===== src/rtl/axi_rdata_sfifo.sv =====
// rtl/axi_rdata_sfifo.sv - Wide-to-narrow R-channel FIFO with per-burst lane extraction
// Stores wide R beats and replays them as narrow beats starting at a commanded sub-word lane.
module axi_rdata_sfifo #(
    parameter int W_WTH      = 64,
    parameter int R_WTH      = 32,
    parameter int DEPTH      = 4,
    parameter int OFFSET_WTH = $clog2(W_WTH / R_WTH)
) (
    input  logic                  clk,
    input  logic                  rst,
    input  logic                  cmd_valid,
    output logic                  cmd_ready,
    input  logic [OFFSET_WTH-1:0] cmd_offset,
    input  logic [7:0]            cmd_len,
    input  logic                  wen,
    input  logic [W_WTH-1:0]      wdata,
    input  logic [1:0]            wresp,
    input  logic                  wlast,
    output logic                  full,
    output logic                  almost_full,
    input  logic                  ren,
    output logic [R_WTH-1:0]      rdata,
    output logic [1:0]            rresp,
    output logic                  rlast,
    output logic                  empty,
    output logic                  almost_empty,
    output logic                  len_err
);

    localparam int RATIO   = W_WTH / R_WTH;
    localparam int DEPTH_W = $clog2(DEPTH);
    localparam int CNT_W   = DEPTH_W + 1;

    localparam logic [CNT_W-1:0]      CNT_FULL  = CNT_W'(DEPTH);
    localparam logic [CNT_W-1:0]      CNT_AFULL = CNT_W'(DEPTH - 1);
    localparam logic [CNT_W-1:0]      CNT_ONE   = CNT_W'(1);
    localparam logic [CNT_W-1:0]      CNT_ZERO  = '0;
    localparam logic [OFFSET_WTH-1:0] SIDX_LAST = OFFSET_WTH'(RATIO - 1);

    typedef enum logic {
        ST_IDLE   = 1'b0,
        ST_ACTIVE = 1'b1
    } state_t;

    state_t r_state;
    state_t w_state_nxt;

    logic [W_WTH-1:0]      r_mem_data [DEPTH];
    logic [1:0]            r_mem_resp [DEPTH];
    logic                  r_mem_last [DEPTH];

    logic [DEPTH_W-1:0]    r_waddr;
    logic [DEPTH_W-1:0]    r_raddr;
    logic [CNT_W-1:0]      r_count;
    logic [OFFSET_WTH-1:0] r_sidx;
    logic [7:0]            r_bcnt;
    logic [7:0]            r_blen;

    logic w_push;
    logic w_pop_beat;
    logic w_pop_entry;
    logic w_cmd_acc;
    logic w_rlast;
    logic w_empty;

    assign full         = (r_count == CNT_FULL);
    assign almost_full  = (r_count >= CNT_AFULL);
    assign almost_empty = (r_count <= CNT_ONE);
    assign w_empty      = (r_count == CNT_ZERO) || (r_state == ST_IDLE);
    assign empty        = w_empty;

    // Gated by !empty so the reset state (bcnt == blen == 0) does not show a spurious last.
    assign w_rlast = !w_empty && (r_bcnt == r_blen);
    assign rlast   = w_rlast;

    assign rdata = r_mem_data[r_raddr][r_sidx*R_WTH +: R_WTH];
    assign rresp = r_mem_resp[r_raddr];

    assign w_push      = wen && !full;
    assign w_pop_beat  = ren && !w_empty;
    assign w_pop_entry = w_pop_beat && (w_rlast || (r_sidx == SIDX_LAST));
    assign w_cmd_acc   = cmd_valid && cmd_ready;

    assign len_err = w_pop_entry && (w_rlast != r_mem_last[r_raddr]);

    always_ff @(posedge clk) begin
        if (rst) begin
            r_state <= ST_IDLE;
        end else begin
            r_state <= w_state_nxt;
        end
    end

    // Ready opens in ACTIVE only on the final pop, so the next burst chains without a bubble.
    always_comb begin
        w_state_nxt = r_state;
        cmd_ready   = 1'b0;
        case (r_state)
            ST_IDLE: begin
                cmd_ready = 1'b1;
                if (cmd_valid) begin
                    w_state_nxt = ST_ACTIVE;
                end
            end
            ST_ACTIVE: begin
                if (w_pop_beat && w_rlast) begin
                    cmd_ready   = 1'b1;
                    w_state_nxt = cmd_valid ? ST_ACTIVE : ST_IDLE;
                end
            end
            default: begin
                w_state_nxt = ST_IDLE;
            end
        endcase
    end

    always_ff @(posedge clk) begin
        if (w_push) begin
            r_mem_data[r_waddr] <= wdata;
            r_mem_resp[r_waddr] <= wresp;
            r_mem_last[r_waddr] <= wlast;
        end
    end

    always_ff @(posedge clk) begin
        if (rst) begin
            r_waddr <= '0;
            r_raddr <= '0;
            r_count <= '0;
        end else begin
            if (w_push) begin
                r_waddr <= r_waddr + 1'b1;
            end
            if (w_pop_entry) begin
                r_raddr <= r_raddr + 1'b1;
            end
            if (w_push && !w_pop_entry) begin
                r_count <= r_count + CNT_ONE;
            end else if (!w_push && w_pop_entry) begin
                r_count <= r_count - CNT_ONE;
            end
        end
    end

    // A command accepted on the last pop overrides the lane reset to zero.
    always_ff @(posedge clk) begin
        if (rst) begin
            r_sidx <= '0;
            r_bcnt <= '0;
            r_blen <= '0;
        end else begin
            if (w_cmd_acc) begin
                r_sidx <= cmd_offset;
                r_bcnt <= '0;
                r_blen <= cmd_len;
            end else if (w_pop_beat) begin
                r_bcnt <= r_bcnt + 8'd1;
                if (w_pop_entry) begin
                    r_sidx <= '0;
                end else begin
                    r_sidx <= r_sidx + 1'b1;
                end
            end
        end
    end

endmodule


===== config.mk =====
export PLATFORM = ihp-sg13g2
export DESIGN_NAME = axi_rdata_sfifo
export DESIGN_NICKNAME = d
export VERILOG_FILES = /design/src/rtl/axi_rdata_sfifo.sv
export SDC_FILE = /design/constraint.sdc
export NUM_CORES = 1
export LEC_CHECK = 0
export BUFFER_PORTS_ARGS = -buffer_cell sg13g2_buf_1
export CAP_MARGIN = 25
export CORE_AREA = 18 18 305 308
export DETAILED_ROUTE_END_ITERATION = 7
export DIE_AREA = 0 0 323 326
export PLACE_DENSITY = 0.57
export SYNTH_ARGS = -nofsm -noshare
export SYNTH_HDL_FRONTEND = slang
export SYNTH_SLANG_ARGS = --single-unit

===== constraint.sdc =====
create_clock -name clk -period 1.65 [get_ports clk]
set_clock_uncertainty 0.15 [all_clocks]
set_input_delay 0.0825 -clock clk [delete_from_list [all_inputs] [get_ports clk]]
set_output_delay 0.0825 -clock clk [all_outputs]
set_load 0.01 [all_outputs]

==> results of run 1 <==
routing by layer:
metal,routed length [um],vias up
Metal1,-,4291
Metal2,21900,3425
Metal3,20200,13
Metal4,80,0
Metal5,0,-
flip-flops by register name, summed over array words and instances, names as in the netlist, named ones only:
| register | cells |
|---|---|
| r_raddr | 2 |
| r_sidx | 1 |
| r_blen | 8 |
| r_count | 3 |
| r_mem_last | 4 |
| r_mem_resp | 8 |
| r_waddr | 2 |
| r_mem_data | 256 |
| r_state | 1 |
| r_bcnt | 8 |
power by group through the flow:
stage	Combinational [uW]	Clock, uW	Sequential, uW
after floorplan	2250	0	12900
after global placement	2760	0	13200
after detailed placement	2790	0	13200
after CTS	2940	6630	13200
after global routing	3190	6920	13300
final	2910	6500	13100
cells in the final DEF, fill, tap and decap left out, types with 2 or more instances in the layout:
master	Yosys	final
a21oi_1	11	11
a21oi_2	3	3
and2_1	4	4
buf_1	20	164
buf_16	0	49
buf_2	19	28
buf_4	15	9
buf_8	9	18
dfrbpq_1	295	293
dfrbpq_2	0	2
dlygate4sd3_1	0	81
inv_1	4	5
mux2_1	301	301
mux4_1	67	67
nand2_1	15	15
nand2b_1	10	9
nand3_1	5	5
nand4_1	3	3
nor2_1	19	17
nor2_2	1	3
nor2b_1	2	2
nor3_1	5	5
nor4_2	2	3
o21ai_1	2	2
or2_1	3	3
tiehi	1	295
xnor2_1	7	7
xor2_1	14	14
worst reg2reg max path: cells and delay by family, from the launching register on:
family          cells  stage delay, ns
compound gates      1            0.09
simple gates        3            0.55
flops               1            0.20
buf+inv             1            0.39
xor+xnor            1            0.12
per-stage QoR:
step | std cells | instance area [um^2] | util
2_1_floorplan | 1141 | 26600 | -
4_1_cts | 1427 | 31300 | 0.380
6_report | 1428 | 31400 | 0.381
5_1_grt | 1428 | 31400 | 0.381
3_5_place_dp | 1295 | 27700 | 0.337
3_3_place_gp | 1295 | 27700 | 0.337
cell type report:
cell class | instances | area share
Timing Repair Buffer | 300 | 0.106
Clock buffer | 49 | 0.0708
Tie cell | 295 | 0.0682
Inverter | 4 | 0.000693
Multi-Input combinational cell | 484 | 0.294
Sequential cell | 295 | 0.460
Clock inverter | 1 | 0.000173
timing repair:
item | CTS | global route
pin swaps | 1 | 2
endpoints found under the setup margin | 27 | 43
hold buffers | 81 | 0
setup buffers | 1 | 1
hold endpoints to repair | 281 | 0
gates resized for setup | 6 | 17
final timing paths:
| check | cells after the start | startpoint | endpoint | slack (ns) |
|---|---|---|---|---|
| setup / recovery | 6 | r_bcnt[5] | r_state | 0.02 |
| hold / removal | 1 | r_mem_data[2][26] | r_mem_data[2][26] | 0.16 |
| setup reg to reg | 6 | r_bcnt[5] | r_state | 0.02 |
| hold reg to reg | 1 | r_mem_data[2][26] | r_mem_data[2][26] | 0.16 |
cell families after synthesis:
logic type,Yosys count,synth area share
multiplexers,368,0.328
flip-flops,295,0.591
AND/OR/NAND/NOR,76,0.0281
buffers and inverters,67,0.0315
XOR/XNOR,21,0.0125
AO/OA/AOI/OAI,19,0.00817
other,1,0.000297
==> results.md, run 1 <==
* Outcome: completed
* Tap cell count at 0
* Final count of hold timing violations at 0
* Post-place setup slack at 0.0863 ns
* CP bufs+invs at 1
* Max-slew violation count at 0
* Gate count of the mapped netlist at 847
* PD cells at 718 nW/um^2
* Yosys top cell by area: dfrbpq_1
* Synth top area share at 0.591
* Max-Cap Viols at 0
* Die Width at 323 um
* Worst-path clk slew at 0.02 ns
* Sequential Area at 14500 um^2
* Wire length per cell at 29.5 um
* First-pass GRT wire length at 65.3 mm
* Syn. warnings at 1
* Final ANT Viol Nets at 0
* Unique cell type count in the Yosys netlist at 35
* Worst path required time at 1.65 ns
* Commonest cells in the netlist: 301 x mux2_1, 295 x dfrbpq_1, 67 x mux4_1, 20 x buf_1
* Setup TNS at 0 ns
* Slew HR at 0.901
* WHS at 0.163 ns
* Worst path arrival time at 1.63 ns
* Least-Margin Pin Slew at 0.249 ns
* Most repeated cell in the gate-level netlist after synthesis: mux2_1
* RSZ-0062 raised after global routing: yes
* Power share of the sequential group at 0.583
* Drt total wl at 42.2 mm
* CTS Root Cell: buf_16
* Core area at 82300 um^2
* Max stage delay on crit path at 0.39 ns
* Worst ir drop on vdd at 7.16 mV
* GRT overflow at 0
* Metal3 Use GR at 0.0943
* Cell Area, Synth at 24400 um^2
* GR Util All Layers at 0.0535
* Fill count at 4883
* Area growth syn-to-layout at 28.5%
* Crit path kind: reg -> reg
* Startpoint types: flip-flop
* Skew-Pair Late Insertion Delay at 0.27 ns
* Placed wire-length estimate at 31.2 mm
* Switching pwr at 3790 uW
* # IOs at 122
* Switching part of the total at 0.168
* Power share of the clock group at 0.288
* Die area at 105000 um^2
* Crit-path cells: xor2_1 -> nor4_2 -> nand3_1 -> nand2_1 -> a21oi_1 -> dlygate4sd3_1
* Via Count at 7729
* Max Freq at 614 MHz
* Max-fanout violation count at 0
* Via density at 5.41
* Routing usage on Metal4 at 0.000159
* Initial antenna violation count at 0
* Worst hold path type: reg -> reg
* DRC at 0
* Worst Setup End Kind: flip-flop
* Die Y at 326 um
* Metal2 usage at 0.122
* CP max FO at 4
* Post-layout min period at 1.63 ns
* Busiest grt layer: Metal2
* H-Tree Depth at 3
* Overall power at 22500 uW
* Main synth FF type: dfrbpq_1
* CTS tree: done
* Ant diodes at 0
* CTS max path bufs at 3
* Core Rows at 76
* Crit-path leading delay family: simple AND/OR/NAND/NOR gates
* Initial core utilization at 0.297
* Setup violators final at 0
* CTS buffer count at 46
* Slowest cell on the critical path: dlygate4sd3_1
* Synth top area cells: dfrbpq_1 59%, mux2_1 22%, mux4_1 10%
* IO buf count at 121
* Area of the multi-input gates at 9230 um^2
* Internal Pwr Total at 18700 uW
* Yosys reg bits at 295
* Final #Nets at 1507
* Vias in the first global route at 8988
* Gp weighted congestion at 0.493
* Pleak at 3.42 uW
* Post-synthesis sequential area ratio at 0.591
* Syn_area_per_cell at 28.8 um^2
* Share of cells above drive strength 1 at 0.0833
* Logic gate share of total power at 0.129
* DRT Pass-1 Iters at 4
* Final setup margin at 0.0209 ns
* Fin crit share at 0.987
* CTS Sinks at 295
* 1st-iter DRT viols at 231
* Largest net degree at the start of global routing at 9
No activity file was read; power rests on OpenSTA's default activity.
==> run 2: changes to the inputs <==
--- a/constraint.sdc
+++ b/constraint.sdc
@@ -3,3 +3,3 @@
 set_input_delay 0.0825 -clock clk [delete_from_list [all_inputs] [get_ports clk]]
 set_output_delay 0.0825 -clock clk [all_outputs]
-set_load 0.01 [all_outputs]
+set_load 0.05 [all_outputs]
==> results.md, run 2 (synthesis gave the netlist of run 1 again) <==
* Most common cell after layout, fill and taps aside: mux2_1 (unchanged)
* Final #Nets at 1503 (was 1507)
* Share of cells above drive strength 1 at 0.105 (was 0.0833)
* Via Count at 7752 (was 7729)
* Util after Layout at 0.388 (was 0.381)
* Design area at 31900 um^2 (was 31400 um^2)
* Ant diodes at 0 (unchanged)
* First-pass GRT wire length at 65.1 mm (was 65.3 mm)
* H-Tree Depth at 3 (unchanged)
* Worst path required time at 1.42 ns (was 1.65 ns)
* Metal2 usage at 0.122 (about the same)
* Skew-Pair Late Insertion Delay at 0.27 ns (about the same)
* Max reg flops at 256 (unchanged)
* Max-fanout violation count at 0 (unchanged)
* Worst path arrival time at 1.32 ns (was 1.63 ns)
* PD cells at 729 nW/um^2 (was 718 nW/um^2)
* Metal3 Use GR at 0.0927 (was 0.0943)
* Wire length per cell at 29.7 um (was 29.5 um)
* Final ANT Viol Nets at 0 (unchanged)
* Top reg by flops: r_mem_data (unchanged)
* Initial antenna violation count at 0 (unchanged)
* Placed wire-length estimate at 31.5 mm (was 31.2 mm)
* CP max FO at 4 (unchanged)
* GRT overflow at 0 (unchanged)
* Least-Margin Pin Slew at 0.301 ns (was 0.249 ns)
* Worst ir drop on vdd at 7.47 mV (was 7.16 mV)
* Slew HR at 0.880 (was 0.901)
* Worst hold path type: reg -> reg (unchanged)
* 1st-iter DRT viols at 222 (was 231)
* CTS max path bufs at 3 (unchanged)
* Largest net degree at the start of global routing at 9 (unchanged)
* R2R Setup Slk at 0.16 ns (was 0.02 ns)
* Area after DPL at 28200 um^2 (was 27700 um^2)
* Gp weighted congestion at 0.505 (was 0.493)
* CTS tree: done (unchanged)
* Worst-path clk slew at 0.02 ns (about the same)
* Max-slew violation count at 0 (unchanged)
* Tap cell count at 0 (unchanged)
* Outcome: completed (unchanged)
* Fin cells at 1424 (was 1428)
* Vias in the first global route at 9005 (was 8988)
* IO buf count at 121 (unchanged)
* Post-placement cell count at 1290 (was 1295)
* Final count of hold timing violations at 0 (unchanged)
* Core Rows at 76 (unchanged)
* Pleak at 3.40 uW (was 3.42 uW)
* Die Width at 323 um (unchanged)
* Die area at 105000 um^2 (unchanged)
* Die Y at 326 um (unchanged)
* Most frequent cells in the layout: 301 x mux2_1, 295 x tiehi, 293 x dfrbpq_1, 130 x buf_1, 80 x dlygate4sd3_1 (was 301 x mux2_1, 295 x tiehi, 293 x dfrbpq_1, 164 x buf_1, 81 x dlygate4sd3_1)
* Core area at 82300 um^2 (unchanged)
* Crit path kind: reg -> out (was reg -> reg)
* Setup violators final at 0 (unchanged)
* CTS Sinks at 295 (unchanged)
* Drt total wl at 42.3 mm (was 42.2 mm)
* Fin crit share at 0.941 (was 0.987)
* Startpoint types: flip-flop (unchanged)
* Fill count at 4859 (was 4883)
* DRC at 0 (unchanged)
* DRT Pass-1 Iters at 4 (unchanged)
* # IOs at 122 (unchanged)
* Max Freq at 644 MHz (was 614 MHz)
* Post-layout min period at 1.55 ns (was 1.63 ns)
* Initial core utilization at 0.297 (unchanged)
* Routing usage on Metal4 at 0.000598 (was 0.000159)
* Area growth syn-to-layout at 30.7% (was 28.5%)
* RSZ-0062 raised after global routing: yes (unchanged)
* Busiest grt layer: Metal2 (unchanged)
* WHS at 0.163 ns (about the same)
* CTS buffer count at 46 (unchanged)
* GR Util All Layers at 0.0533 (was 0.0535)
* Worst Setup End Kind: primary output (was flip-flop)
* Max-Cap Viols at 0 (unchanged)
* CTS Root Cell: buf_16 (unchanged)
* Via density at 5.44 (was 5.41)
## run 2: cell types whose count changed in the layout (fill, tap and decap cells not counted)
cell	delta
buf_4	+9
buf_8	+33
nor2_1	-1
nor4_2	-1
nor4_1	+1
buf_2	-11
nor2_2	+1
buf_1	-34
dlygate4sd3_1	-1
## run 2: worst paths after layout
kind / startpoint / cells past startpoint / endpoint
worst max register to register: r_count[2] / 5 / r_mem_data[0][12]
worst min-delay path: r_mem_data[3][30] / 1 / r_mem_data[3][30]
worst max-delay path: r_bcnt[5] / 7 / len_err
worst min register to register: r_mem_data[3][30] / 1 / r_mem_data[3][30]
## run 2: routing by layer
layer / part of all wire / wire (um) / vias up
Metal2: 0.52 / 22200 / 3445
Metal3: 0.47 / 19800 / 30
Metal1: - / - / 4277
Metal5: 0 / 0 / -
Metal4: 0.0071 / 301 / 0
## run 2: stage by stage
stage / setup TNS (ns) / total power, uW / setup WS [ns]
floorplan: 0 / 15500 / 0.0546
global placement: 0 / 16700 / 0.0944
detailed placement: 0 / 16800 / 0.0866
CTS: 0 / 23500 / 0.00536
global route: -0.0452 / 24100 / -0.0452
finish: 0 / 23300 / 0.0977
## run 2: final cells by class
type | instances | area [um^2] | area share
flip-flops and latches | 295 | 14500 | 0.453
repair buffers | 296 | 3870 | 0.121
tie cells | 295 | 2140 | 0.0670
inverters | 4 | 21.8 | 0.000682
clock buffers | 49 | 2220 | 0.0696
clock inverters | 1 | 5.44 | 0.000170
multi-input cells | 484 | 9220 | 0.289
## run 2: worst max-delay path, stage by stage, from the launching register on
cell and delay, ns:
dfrbpq_1 0.20, xor2_1 0.12, nor4_2 0.23, nand2_1 0.12, nor2_2 0.10, xnor2_1 0.10, nor2_2 0.09, buf_8 0.11
## run 2: where the power goes
part | total, uW | switching, uW | internal [uW]
sequential | 13100 | 691 | 12400
clock | 6490 | 2170 | 4320
combinational | 3650 | 1320 | 2330
## run 2: timing repair
action	CTS	global route
endpoints found under the setup margin	29	36
pin swaps	1	5
hold buffers	80	0
setup buffers	1	3
gates resized for setup	10	12
hold endpoints to repair	289	0
==> run 3: changes to the inputs <==
--- a/config.mk
+++ b/config.mk
@@ -8,7 +8,7 @@
 export BUFFER_PORTS_ARGS = -buffer_cell sg13g2_buf_1
 export CAP_MARGIN = 25
-export CORE_AREA = 18 18 305 308
+export CORE_AREA = 24 24 311 314
 export DETAILED_ROUTE_END_ITERATION = 7
-export DIE_AREA = 0 0 323 326
+export DIE_AREA = 0 0 335 338
 export PLACE_DENSITY = 0.57
 export SYNTH_ARGS = -nofsm -noshare
==> constraint.sdc (replaced) <==
create_clock -name clk -period 1.65 [get_ports clk]
set_clock_uncertainty 0.15 [all_clocks]
set_input_delay 0 -clock clk [delete_from_list [all_inputs] [get_ports clk]]
set_output_delay 0 -clock clk [all_outputs]
set_load 0.05 [all_outputs]
==> results.md, run 3 (synthesis gave the netlist of run 1 again) <==
* CTS tree: done (unchanged)
* # IOs at 122 (unchanged)
* Die area at 113000 um^2 (was 105000 um^2)
* Endpoint, Worst Hold: r_blen[4] (was r_mem_data[3][30])
* Crit-path leading delay family: simple AND/OR/NAND/NOR gates (unchanged)
* Max-Cap Viols at 0 (unchanged)
* Worst hold start: cmd_len[4] (was r_mem_data[3][30])
* Final count of hold timing violations at 0 (unchanged)
* CP max FO at 4 (unchanged)
* RR Endpoint: r_state (was r_mem_data[0][12])
* Max Freq at 635 MHz (was 644 MHz)
* PD cells at 729 nW/um^2 (about the same)
* Max-slew violation count at 0 (unchanged)
* Via density at 5.40 (was 5.44)
* Most frequent cells in the layout: 301 x mux2_1, 295 x tiehi, 293 x dfrbpq_1, 130 x buf_1, 81 x dlygate4sd3_1 (was 301 x mux2_1, 295 x tiehi, 293 x dfrbpq_1, 130 x buf_1, 80 x dlygate4sd3_1)
* Outcome: completed (unchanged)
* IO buf count at 121 (unchanged)
* Worst path required time at 1.65 ns (was 1.42 ns)
* H-Tree Depth at 3 (unchanged)
* Max-fanout violation count at 0 (unchanged)
* First-pass GRT wire length at 67.0 mm (was 65.1 mm)
* Die Width at 335 um (was 323 um)
* Max reg flops at 256 (unchanged)
* Area growth syn-to-layout at 30.8% (was 30.7%)
* Ant diodes at 0 (unchanged)
* GRT overflow at 0 (unchanged)
* Hold depth at 4 (was 1)
* Pleak at 3.40 uW (about the same)
* Most common cell after layout, fill and taps aside: mux2_1 (unchanged)
* Share of cells above drive strength 1 at 0.107 (was 0.105)
* Overall power at 23300 uW (about the same)
* Crit path kind: reg -> reg (was reg -> out)
* Slew HR at 0.857 (was 0.880)
* Setup violators final at 0 (unchanged)
* Tap cell count at 0 (unchanged)
* Fin cells at 1428 (was 1424)
* CTS Sinks at 295 (unchanged)
* Worst-path clk slew at 0.02 ns (about the same)
* Final ANT Viol Nets at 0 (unchanged)
* GR Util All Layers at 0.0517 (was 0.0533)
* Largest net degree at the start of global routing at 9 (unchanged)
* Reg-to-Reg Start: r_bcnt[5] (was r_count[2])
* Initial core utilization at 0.297 (unchanged)
* Worst path arrival time at 1.58 ns (was 1.32 ns)
* Wire length per cell at 30.6 um (was 29.7 um)
* Vias in the first global route at 9038 (was 9005)
* Least-Margin Pin Slew at 0.358 ns (was 0.301 ns)
* Post-placement cell count at 1294 (was 1290)
* Die Y at 338 um (was 326 um)
* Initial antenna violation count at 0 (unchanged)
* CTS buffer count at 46 (unchanged)
* Core Rows at 76 (unchanged)
* Worst hold path type: in -> reg (was reg -> reg)
* Slowest cell on the critical path: dlygate4sd3_1 (was nor4_2)
* Core area at 82300 um^2 (unchanged)
* Setup TNS at 0 ns (unchanged)
* Top reg by flops: r_mem_data (unchanged)
* Post-layout min period at 1.58 ns (was 1.55 ns)
* Crit-path cells: xor2_1 -> nor4_2 -> nand3_1 -> nand2_1 -> a21oi_1 -> dlygate4sd3_1 (was xor2_1 -> nor4_2 -> nand2_1 -> nor2_2 -> xnor2_1 -> nor2_2 -> buf_8)
* Util after Layout at 0.388 (about the same)
* Startpoint types: flip-flop (unchanged)
* CTS Root Cell: buf_16 (unchanged)
* Worst Setup End Kind: flip-flop (was primary output)
* Skew-Pair Late Insertion Delay at 0.27 ns (about the same)
* 1st-iter DRT viols at 219 (was 222)
* R2R Setup Slk at 0.07 ns (was 0.16 ns)
* DRC at 0 (unchanged)
* Worst ir drop on vdd at 6.99 mV (was 7.47 mV)
* RSZ-0062 raised after global routing: no (was yes)
* Max stage delay on crit path at 0.39 ns (was 0.23 ns)
* Via Count at 7707 (was 7752)
* CTS max path bufs at 3 (unchanged)
* Gp weighted congestion at 0.506 (was 0.505)
* Fin crit share at 0.955 (was 0.941)
* Final #Nets at 1507 (was 1503)
* DRT Pass-1 Iters at 4 (unchanged)
* Reg2Reg Depth at 6 (was 5)
* Placed wire-length estimate at 32.5 mm (was 31.5 mm)
* WHS at 0.118 ns (was 0.163 ns)
* Drt total wl at 43.8 mm (was 42.3 mm)
* CP bufs+invs at 1 (unchanged)
## run 3: where the power goes
part	switching, uW	internal, uW	total, uW
clock	2190	4320	6510
combinational	1330	2330	3660
sequential	690	12400	13100
total	4200	19100	23300
## run 3: routing by layer
layer / wire [um] / vias up / track usage
Metal5: 0 / - / 0
Metal4: 88 / 0 / 0
Metal3: 19800 / 14 / 0.0861
Metal2: 23900 / 3395 / 0.124
Metal1: - / 4298 / -
## run 3: stage by stage
stage | area [um^2] | worst slack, ns
3_3_place_gp | 28300 | 0.187
5_1_grt | 32000 | 0.000994
6_report | 32000 | 0.0746
2_1_floorplan | 26600 | 0.130
4_1_cts | 31900 | 0.00240
3_5_place_dp | 28300 | 0.131
## run 3: final cells by class
cell class | count | area, um^2
fillers | 4895 | 50400
flip-flops and latches | 295 | 14500
multi-input cells | 484 | 9220
repair buffers | 300 | 3890
clock buffers | 49 | 2220
tie cells | 295 | 2140
inverters | 4 | 21.8
clock inverters | 1 | 5.44
## run 3: repair_timing
| action | in CTS | in global routing |
|---|---|---|
| hold buffers | 81 | 0 |
| setup endpoints to repair | 12 | 16 |
| pin swaps | 0 | 3 |
| setup buffers | 1 | 2 |
| resized for setup | 1 | 9 |
| endpoints found under the hold margin | 290 | 0 |
## run 3: worst min-delay path: cells and delay by family
kind,cells,cell delay (ns)
buffers and inverters,2,0.43
AO/OA/AOI/OAI,1,0.05
AND/OR/NAND/NOR,1,0.03
## run 3: how the worst max path moves through the flow
stage,from,to,slack [ns],depth (start not counted)
5_1_grt,r_sidx,rdata[3],0.001,5
3_5_place_dp,r_count[2],r_mem_data[0][7],0.13,5
3_3_place_gp,r_count[2],r_mem_data[2][37],0.19,6
4_1_cts,flip-flop,rdata[0],0.002,4
2_1_floorplan,r_count[0],r_mem_data[3][33],0.13,9
6_report,r_bcnt[5],r_state,0.07,6
